[config.mk]
export PLATFORM = asap7
export DESIGN_NAME = flit_tx_arbiter
export DESIGN_NICKNAME = d
export VERILOG_FILES = /design/src/rtl/flit_tx_arbiter.sv
export SDC_FILE = /design/constraint.sdc
export NUM_CORES = 1
export LEC_CHECK = 0
export BUFFER_PORTS_ARGS = -buffer_cell BUFx2_ASAP7_75t_R
export CAP_MARGIN = 25
export CORE_MARGIN = 2
export CORE_UTILIZATION = 38
export CORNER = TC
export CTS_CLUSTER_SIZE = 12
export DETAILED_ROUTE_END_ITERATION = 12
export PLACE_DENSITY = 0.81
export REMOVE_ABC_BUFFERS = 1
export SLEW_MARGIN = 20
export SYNTH_ARGS = -nofsm -noshare
export SYNTH_HDL_FRONTEND = slang
export SYNTH_SLANG_ARGS = --single-unit
[constraint.sdc]
# times in ps, capacitances in fF
create_clock -name clk -period 260 [get_ports clk]
set_clock_uncertainty 10 [all_clocks]
set_input_delay 39 -clock clk [delete_from_list [all_inputs] [get_ports clk]]
set_output_delay 39 -clock clk [all_outputs]
set_load 0.5 [all_outputs]
[src/rtl/flit_tx_arbiter.sv]
// flit_tx_arbiter
// Packet-atomic round-robin arbiter that shares one flit transmit port
// between NUM_REQ requesters. A granted requester keeps the port until its
// last flit is accepted, or until MAX_FLITS flits have gone without a last
// marker, in which case the port is forcibly released and overrun pulses.
//
// Handshake: a flit moves on any cycle where valid and ready are both high
// at the rising edge of clk. The sender holds valid, flit and last stable
// until that happens. The receiver may raise or lower ready at any time.
//
// Ports
//   clk        system clock
//   rst_n      asynchronous active-low reset
//   req_valid  per-requester flit valid
//   req_flit   per-requester flit, requester i at [i*FLIT_WIDTH +: FLIT_WIDTH]
//   req_last   per-requester last-flit-of-packet marker
//   req_ready  per-requester ready; only the owner's bit can be set
//   out_valid  flit valid toward the transmitter
//   out_flit   granted flit
//   out_last   granted last marker
//   out_ready  transmitter ready
//   grant_id   current owner index; meaningful while busy=1
//   busy       a packet is in progress (LOCKED state)
//   overrun    one-cycle pulse after a forced release
module flit_tx_arbiter #(
  parameter int NUM_REQ    = 3,
  parameter int FLIT_WIDTH = 64,
  parameter int MAX_FLITS  = 16
) (
  input  logic                          clk,
  input  logic                          rst_n,
  input  logic [NUM_REQ-1:0]            req_valid,
  input  logic [NUM_REQ*FLIT_WIDTH-1:0] req_flit,
  input  logic [NUM_REQ-1:0]            req_last,
  output logic [NUM_REQ-1:0]            req_ready,
  output logic                          out_valid,
  output logic [FLIT_WIDTH-1:0]         out_flit,
  output logic                          out_last,
  input  logic                          out_ready,
  output logic [$clog2(NUM_REQ)-1:0]    grant_id,
  output logic                          busy,
  output logic                          overrun
);

  localparam int GW = $clog2(NUM_REQ);

  typedef enum logic {IDLE, LOCKED} state_t;

  state_t        state;
  logic [GW-1:0] rr_ptr;
  logic [7:0]    flit_cnt;

  logic [GW-1:0] pick;
  logic          found;
  logic          transfer;
  logic [7:0]    cnt_inc;
  logic [GW-1:0] rr_next;

  // Round-robin search starting at rr_ptr, wrapping past NUM_REQ-1 to 0.
  always_comb begin
    pick  = '0;
    found = 1'b0;
    for (int k = 0; k < NUM_REQ; k++) begin
      int idx;
      idx = (int'(rr_ptr) + k) % NUM_REQ;
      if (!found && req_valid[idx]) begin
        pick  = GW'(idx);
        found = 1'b1;
      end
    end
  end

  // The flit path is purely combinational once locked, so the owner sees
  // the transmitter directly and no flit is ever stored here.
  assign busy      = (state == LOCKED);
  assign out_valid = busy & req_valid[grant_id];
  assign out_last  = busy & req_last[grant_id];
  assign out_flit  = busy ? req_flit[grant_id*FLIT_WIDTH +: FLIT_WIDTH] : '0;

  always_comb begin
    req_ready = '0;
    if (busy) req_ready[grant_id] = out_ready;
  end

  assign transfer = out_valid & out_ready;
  assign cnt_inc  = (flit_cnt == 8'hFF) ? flit_cnt : flit_cnt + 8'd1;
  assign rr_next  = (grant_id == GW'(NUM_REQ - 1)) ? '0 : grant_id + GW'(1);

  always_ff @(posedge clk or negedge rst_n) begin
    if (!rst_n) begin
      state    <= IDLE;
      rr_ptr   <= '0;
      grant_id <= '0;
      flit_cnt <= '0;
      overrun  <= 1'b0;
    end else begin
      overrun <= 1'b0;
      case (state)
        IDLE: begin
          if (found) begin
            grant_id <= pick;
            flit_cnt <= '0;
            state    <= LOCKED;
          end
        end
        LOCKED: begin
          if (transfer) begin
            flit_cnt <= cnt_inc;
            // A last marker wins over the flit limit on the same transfer.
            if (out_last) begin
              state  <= IDLE;
              rr_ptr <= rr_next;
            end else if (cnt_inc >= 8'(MAX_FLITS)) begin
              state   <= IDLE;
              rr_ptr  <= rr_next;
              overrun <= 1'b1;
            end
          end
        end
        default: state <= IDLE;
      endcase
    end
  end

endmodule

==> flow_summary.ini, run 1 <==
[floorplanning]
die-area_um2 = 208
rows = 38
initial_utilization_pct = 38.9
core-area_um2 = 106
pin_count = 274
die_w_um = 14.4
die_h_um = 14.4

[pwr]
p_per_area_nw_per_um2 = 20800
cellLeakagePower_nw = 60.1
p_total_mw = 1.41
vdd_ir_drop_max_uv = 8270

[placed_design]
hpwl_um = 1680
dpl_cell_area_um2 = 64.9
portBuffers = 273
place.gp.congestion = 0.590

[clocking]
clk_path_buf_depth = 2
numCtsBuffers = 3
cts_tree = done
clk-insertion-delay-late_ps = 43
h-tree-depth = 1
cts-root-buf = BUFx2
cts.sinks = 14
clkSlewWorstSetupHoldPaths_ps = 27

[routing]
drt-total-wl_um = 2020
vias = 5186
drt-m2-wl_um = 567
remaining_drc_errors = 0
route.m3.wl_um = 792
dr.pass1.iters = 4
wl_m4_um = 403
via_per_inst = 6.81
first_iter_violations = 80
post_drt_wl_per_cell_um = 2.65
ant_nets = 0

[min_path]
hp-class = in2async

[logic_synthesis]
avgSynthCellArea_um2 = 0.106
yosysWarnings = 1
ys_top_cells_by_area = AND2x2, AO22x1, AO21x1, DFFASRHQNx1, BUFx2
yosysUniqueCellTypes = 32
ys_ff_latch = 14
yosysTopAreaCellShare_pct = 28.8
syn-cell-area_um2 = 41.3
yosysTopAreaCell = AND2x2
yosysSeqAreaShare_pct = 12.8
synthCells = 390

[sta]
fmax_mhz = 3040
finalHoldViolations = 0
rsz0062_at_grt = yes
fin_ws_ps = -68.6
period_needed_ps = 329
setup_viol = 82
slew_violations = 0
slew_headroom_pct = 78.4
fin_crit_sh_pct = 126
max_slew.worst_pin.slew_ps = 69.0

[global_route]
grt_use_total_pct = 10.8
grt_pass1_wl_um = 2850
overflow = 0
grt_pass1_vias = 4813
grt_max_degree = 54

[setup_path]
cp_data_required_time_ps = 211
critPathKind = reg2out
cp.arrival_ps = 280
path_max_fanout = 12
end_kind = output port
worstSetupStartpointType = register
rrSetupSlack_ps = -58

[outcome]
status = finished with violations
violations = negative setup slack

[cells_and_area]
area_growth_syn_to_layout_pct = 64.7
drive_above_1_share_pct = 69.0
fill_cells = 600
stdcell_area_um2 = 68.1
nets = 888
n_antenna_cell = 0
layout_common_cells = BUFx2, AND2x2, AO21x1
layout.cells.most_common = BUFx2

[job]
drv_cap = 0
-- logic make-up after synthesis --
kind of cell    synth area share, %
other cells                   0.106
compound gates                 42.2
flops                          12.8
buf+inv                        8.96
simple gates                   35.9
-- flip-flops by register name (all words and copies together), names as in the netlist --
register / count
busy: 1
rr_ptr: 2
grant_id: 2
flit_cnt: 8
overrun: 1
-- area by class of cell --
class / instances / area (um2) / share of cell area, %
tie: 14 / 0.612 / 0.900
sequential: 14 / 5.31 / 7.80
tap: 76 / 2.22 / 3.26
clock buffer: 4 / 0.394 / 0.578
timing repair buffer: 317 / 26.3 / 38.7
inverter: 12 / 0.685 / 1.01
multi-input combinational: 325 / 32.5 / 47.8
-- power by group --
part | total, mW | internal (mW) | leakage (nW) | switching [mW]
Clock | 0.0462 | 0.0247 | 0.443 | 0.0215
Sequential | 0.0815 | 0.0681 | 2.15 | 0.0134
Combinational | 1.29 | 0.772 | 57.5 | 0.515
-- per-layer routing --
layer | vias up | track usage (%) | part of all wire (%)
M1 | 1960 | - | -
M2 | 2515 | 20.0 | 28
M3 | 534 | 18.7 | 39
M4 | 173 | 8.14 | 20
M5 | 2 | 7.05 | 13
M6 | 2 | 0 | 0
M7 | - | 0 | 0.099
-- cell usage after synthesis, drive strengths merged --
cell type and number:
AND2 136, AO21 69, AO22 63, BUF 39, DFFASRHQN 14, INV 12, OAI21 8, AND3 7
OR3 7, NAND2 5, AOI21 4, OA21 4, NOR2 3, OAI22 3, AND4 2, OA211 2
OR4 2, OR5 2, AND5 1, AO221 1, AO31 1, AO32 1, NAND3 1, OA22 1
OR2 1, TIEHI 1
-- timing repair --
action,in CTS,in global routing
hold buffers,1,1
cloned,3,3
hold endpoints to repair,14,4
resized for setup,14,17
pin swaps,2,1
setup buffers,5,0
setup endpoints to repair,82,83
-- per-stage QoR --
step | cells | setup WS, ps | util [%] | setup TNS, ps | hold WS (ps)
after floorplan | 364 | -240 | - | -15567 | 7.84
after global placement | 745 | -15.1 | 61.0 | -824 | 37.0
after detailed placement | 745 | -17.4 | 61.0 | -920 | 37.5
after CTS | 758 | -64.5 | 63.1 | -4604 | 0.449
after global routing | 762 | -78.4 | 64.0 | -5686 | 15.3
final | 762 | -68.6 | 64.0 | -4910 | 15.2
-- path summary, 6_finish.rpt --
check,from,endpoint,cells after the start
setup / recovery,grant_id[0],out_flit[27],7
hold / removal,rst_n,flit_cnt[1],3
setup reg to reg,grant_id[0],flit_cnt[2],8
hold reg to reg,rr_ptr[1],rr_ptr[1],1
max in group asynchronous,rst_n,flit_cnt[5],3
min in group clk,req_valid[1],grant_id[0],3
-- critical path, stage by stage (launching register included) --
cell         delay [ps]
DFFASRHQNx1          69
BUFx6f               32
BUFx6f               24
AND2x2               22
AO21x1               20
AO22x1               26
AND2x2               21
BUFx2                19
Note: power is estimated with default switching activity, not from simulation.
==> run 2, diff against run 1 <==
--- a/config.mk
+++ b/config.mk
@@ -7,7 +7,6 @@
 export LEC_CHECK = 0
 export BUFFER_PORTS_ARGS = -buffer_cell BUFx2_ASAP7_75t_R
 export CAP_MARGIN = 25
-export CORE_MARGIN = 2
 export CORE_UTILIZATION = 38
 export CORNER = TC
 export CTS_CLUSTER_SIZE = 12
==> run 2 against run 1 <==
The run still ends with negative setup slack unresolved. First-iteration DRC count shrank 2.5%. Combinational power fell by 4%. Via count shrank 1.9%. Global-route usage is 1.3 points higher. Setup slack better by 7.4 ps. Register-to-register slack improved by 20 ps. Largest cell class unchanged. Critical path type unchanged.
==> flow_summary.ini, run 2 (synthesized netlist as in run 1, its figures left out) <==
[routing]
first_iter_violations = 78
remaining_drc_errors = 0
dr.pass1.iters = 3
post_drt_wl_per_cell_um = 2.12
vias = 5087
via_per_inst = 6.67
ant_nets = 0
drt-total-wl_um = 1620

[sta]
period_needed_ps = 321
slew_headroom_pct = 79.3
slew_violations = 0
setup_viol = 80
rsz0062_at_grt = yes
max_slew.worst_pin.slew_ps = 66.3
fin_crit_sh_pct = 124
fmax_mhz = 3110
fin_ws_ps = -61.1
finalHoldViolations = 0

[min_path]
hp-class = in2async

[setup_path]
cp.arrival_ps = 272
critPathMaxStageDelay_ps = 63
crit_slowest_cell = DFFASRHQNx1
path_cells = BUFx6f > BUFx12f > AND2x2 > AO21x1 > AO22x1 > AND2x2 > BUFx2
worstSetupStartpointType = register
critPathKind = reg2out
cp_data_required_time_ps = 211
critPathTopFamily = buffers and inverters
crit_top_cell = AND2x2
end_kind = output port
crit_buf_inv = 3
path_max_fanout = 22

[global_route]
grt_pass1_vias = 4950
grt_pass1_wl_um = 2420
grt_max_degree = 32
grt_use_total_pct = 12.1
overflow = 0

[clocking]
cts-root-buf = BUFx2
cts.sinks = 14
numCtsBuffers = 3
clk_path_buf_depth = 2
cts_tree = done
clk-insertion-delay-late_ps = 42
clkSlewWorstSetupHoldPaths_ps = 26
h-tree-depth = 1

[placed_design]
post-place-ws_ps = -11.1
portBuffers = 273
place.gp.congestion = 0.562
dpl.cell_count = 748
hpwl_um = 1360

[outcome]
status = finished with violations
violations = negative setup slack

[pwr]
p_total_mw = 1.35
p_per_area_nw_per_um2 = 20100
vdd_ir_drop_max_uv = 8680
cellLeakagePower_nw = 59.0

[cells_and_area]
layout.cells.most_common = BUFx2
finalCoreUtilization_pct = 63.4
nets = 890
fill_cells = 551
reg.largest.list = flit_cnt (8), grant_id (2), rr_ptr (2)
area_growth_syn_to_layout_pct = 63.2
n_antenna_cell = 0
drive_above_1_share_pct = 69.1
layout_common_cells = BUFx2, AND2x2, AO21x1
final_cells = 763
largest_register = flit_cnt
largest_reg_flops = 8

[floorplanning]
core-area_um2 = 106
die_h_um = 12.4
die_w_um = 12.4
initial_utilization_pct = 38.9
die-area_um2 = 154
pin_count = 274
rows = 38

[job]
drv_cap = 0
[run 2: final timing paths]
kind	start	endpoint	slack [ps]	depth (start not counted)
setup / recovery	grant_id[0]	out_flit[45]	-61	7
hold / removal	rst_n	flit_cnt[4]	1	2
setup reg to reg	grant_id[0]	flit_cnt[5]	-38	9
hold reg to reg	rr_ptr[1]	rr_ptr[1]	47	1
max in group asynchronous	rst_n	flit_cnt[6]	217	2
min in group clk	req_valid[1]	grant_id[0]	25	3
[run 2: final cells by class]
type	instances	area (um2)	share of cell area [%]
tap	76	2.22	3.29
clock buffer	3	0.219	0.324
sequential	14	5.31	7.87
timing repair buffer	320	25.9	38.4
inverter	12	0.671	0.994
multi-input combinational	324	32.5	48.2
tie	14	0.612	0.908
[run 2: where the power goes]
part           switching (mW)  internal [mW]  leakage (nW)
logic                   0.494          0.746          56.7
clock network          0.0199         0.0120         0.205
registers              0.0133         0.0682          2.15
total                   0.527          0.826          59.0
[run 2: timing repair]
item | CTS | global route
endpoints found under the setup margin | 80 | 81
setup buffers | 7 | 3
endpoints found under the hold margin | 14 | 0
resized for setup | 20 | 6
hold buffers | 1 | 0
pin swaps | 7 | 2
gates cloned | 1 | 0
[run 2: per-stage QoR]
step                      TNS (ps)  area (um2)  hold slack, ps
after floorplan             -15567        38.8            7.84
after global placement        -460        64.8            37.0
after detailed placement      -509        64.8            37.4
after CTS                    -3725        66.8            2.44
after global routing         -4589        67.5            1.53
final                        -3951        67.5            1.16
[run 2: metal layers]
layer	vias up	wire, um	global-route usage (%)
M5	4	147	4.55
M1	1961	-	-
M6	0	0	0
M3	471	683	23.5
M2	2500	492	25.2
M7	-	0	0
M4	151	293	6.13
==> run 3, diff against run 2 <==
--- a/config.mk
+++ b/config.mk
@@ -7,11 +7,11 @@
 export LEC_CHECK = 0
 export BUFFER_PORTS_ARGS = -buffer_cell BUFx2_ASAP7_75t_R
 export CAP_MARGIN = 25
-export CORE_UTILIZATION = 38
+export CORE_UTILIZATION = 45
 export CORNER = TC
 export CTS_CLUSTER_SIZE = 12
 export DETAILED_ROUTE_END_ITERATION = 12
-export PLACE_DENSITY = 0.81
+export PLACE_DENSITY = 0.89
 export REMOVE_ABC_BUFFERS = 1
 export SLEW_MARGIN = 20
 export SYNTH_ARGS = -nofsm -noshare
==> constraint.sdc (replaced) <==
# times in ps, capacitances in fF
create_clock -name clk -period 390 [get_ports clk]
set_clock_uncertainty 10 [all_clocks]
set_input_delay 58.5 -clock clk [delete_from_list [all_inputs] [get_ports clk]]
set_output_delay 58.5 -clock clk [all_outputs]
set_load 0.5 [all_outputs]
==> run 3 against run 2 <==
The run now ends clean. Register-to-register slack improved by 100 ps. Combinational power fell by 43%. Setup slack improved by 72 ps. Die area fell by 13%. Final area fell by 8.0%. Via count fell by 3.8%. Total power fell by 41%. Clock-buffer cell count rose by 1. Hold slack improved by 3.1 ps. Core utilization rose by 5.3 points. Sequential power fell by 29%. Critical path type unchanged. Largest power group unchanged.
==> flow_summary.ini, run 3 (synthesized netlist as in run 1, its figures left out) <==
[cells_and_area]
layout.cells.most_common = BUFx2
stdcell_area_um2 = 62.1
regArea_um2 = 5.31
fill_cells = 469
largest_register = flit_cnt
finalCoreUtilization_pct = 68.7
area_growth_syn_to_layout_pct = 50.1
largest_reg_flops = 8
final_cells = 719
n_antenna_cell = 0
nets = 851
reg.largest.list = flit_cnt (8), grant_id (2), rr_ptr (2)
layout_common_cells = BUFx2, AND2x2, AO21x1
drive_above_1_share_pct = 67.0
multi_input_area_um2 = 32.3

[setup_path]
crit_top_cell = AND2x2
critPathMaxStageDelay_ps = 80
reg2reg_to = flit_cnt[5]
critPathKind = reg2out
end_kind = output port
crit_slowest_cell = DFFASRHQNx1
r2r_start = grant_id[0]
rr_worst_depth = 7
critPathLaunch = grant_id[0]
worstSetupStartpointType = register
path_cells = BUFx5 > AND2x2 > AO21x1 > AO22x1 > AND2x2 > BUFx2
cp_data_required_time_ps = 322
cp.arrival_ps = 311
worstSetupEndpoint = out_flit[35]
rrSetupSlack_ps = 66
path_max_fanout = 49

[sta]
setup_viol = 0
slew_headroom_pct = 48.4
fmax_mhz = 2640
period_needed_ps = 379
rsz0062_at_grt = no
fin_crit_sh_pct = 97.2
slew_violations = 0
finalHoldViolations = 0
max_slew.worst_pin.slew_ps = 165

[clocking]
clkSlewWorstSetupHoldPaths_ps = 26
numCtsBuffers = 3
clk_path_buf_depth = 2
cts_tree = done
cts-root-buf = BUFx2
h-tree-depth = 1
clk-insertion-delay-late_ps = 42
cts.sinks = 14
cts_hold_buf = 0

[routing]
dr.pass1.iters = 4
first_iter_violations = 85
post_drt_wl_per_cell_um = 2.21
remaining_drc_errors = 0
via_per_inst = 6.81
vias = 4893
drt-total-wl_um = 1590
ant_nets = 0

[placed_design]
place.gp.congestion = 0.585
dpl.cell_count = 714
hpwl_um = 1300
portBuffers = 273
dpl_cell_area_um2 = 61.5

[pwr]
vdd_ir_drop_max_uv = 4400
p_per_area_nw_per_um2 = 12800
p_total_mw = 0.796
cellLeakagePower_nw = 49.8

[floorplanning]
core-area_um2 = 90.3
die-area_um2 = 134
pin_count = 274
die_w_um = 11.6
die_h_um = 11.6
rows = 35
initial_utilization_pct = 45.8

[global_route]
overflow = 0
grt_use_total_pct = 13.7
grt_max_degree = 71
grt_pass1_vias = 4690
grt_pass1_wl_um = 2390

[outcome]
status = finished clean

[min_path]
hp-class = in2async

[job]
drv_cap = 0
## run 3: worst min path at each step
stage,startpoint,end,slack [ps],cells after the start
final,rst_n,flit_cnt[1],4,1
after global routing,rst_n,flit_cnt[1],4,1
after CTS,rst_n,flit_cnt[1],5,1
after detailed placement,rr_ptr[1],rr_ptr[1],48,1
after global placement,rr_ptr[1],rr_ptr[1],48,1
after floorplan,rst_n,busy,27,0
## run 3: what timing repair did
action	CTS	global route
setup endpoints to repair	47	43
setup buffers	0	1
resized for setup	3	1
## run 3: worst max-delay path, delay by kind of cell, from the launching register on
| kind | cells | cell delay, ps |
|---|---|---|
| simple gates | 2 | 55 |
| buf+inv | 2 | 75 |
| compound gates | 2 | 54 |
| flops | 1 | 80 |
## run 3: area by class of cell
| class | instances | area share (%) |
|---|---|---|
| Clock buffer | 4 | 0.634 |
| Inverter | 12 | 0.987 |
| Multi-Input combinational cell | 324 | 52.1 |
| Sequential cell | 14 | 8.55 |
| Tap cell | 70 | 3.29 |
| Tie cell | 14 | 0.987 |
| Timing Repair Buffer | 281 | 33.4 |
## run 3: metrics by stage
stage	TNS, ps	hold slack [ps]	setup slack [ps]
global route	0	3.77	2.00
global placement	0	47.5	44.4
floorplan	-6106	27.3	-110
detailed placement	0	48.1	45.0
finish	0	4.25	10.9
CTS	0	4.64	3.44
## run 3: power breakdown
group | leakage [nW] | internal (mW) | switching [mW]
clock | 0.443 | 0.0164 | 0.0136
combinational | 47.2 | 0.408 | 0.300
sequential | 2.15 | 0.0455 | 0.0127
## run 3: per-layer routing
layer	up-vias	wire length, um	GRT usage, %
M1	1884	-	-
M3	506	664	25.8
M7	-	0	0
M4	138	331	7.97
M5	2	133	5.82
M6	0	0	0
M2	2363	458	27.7
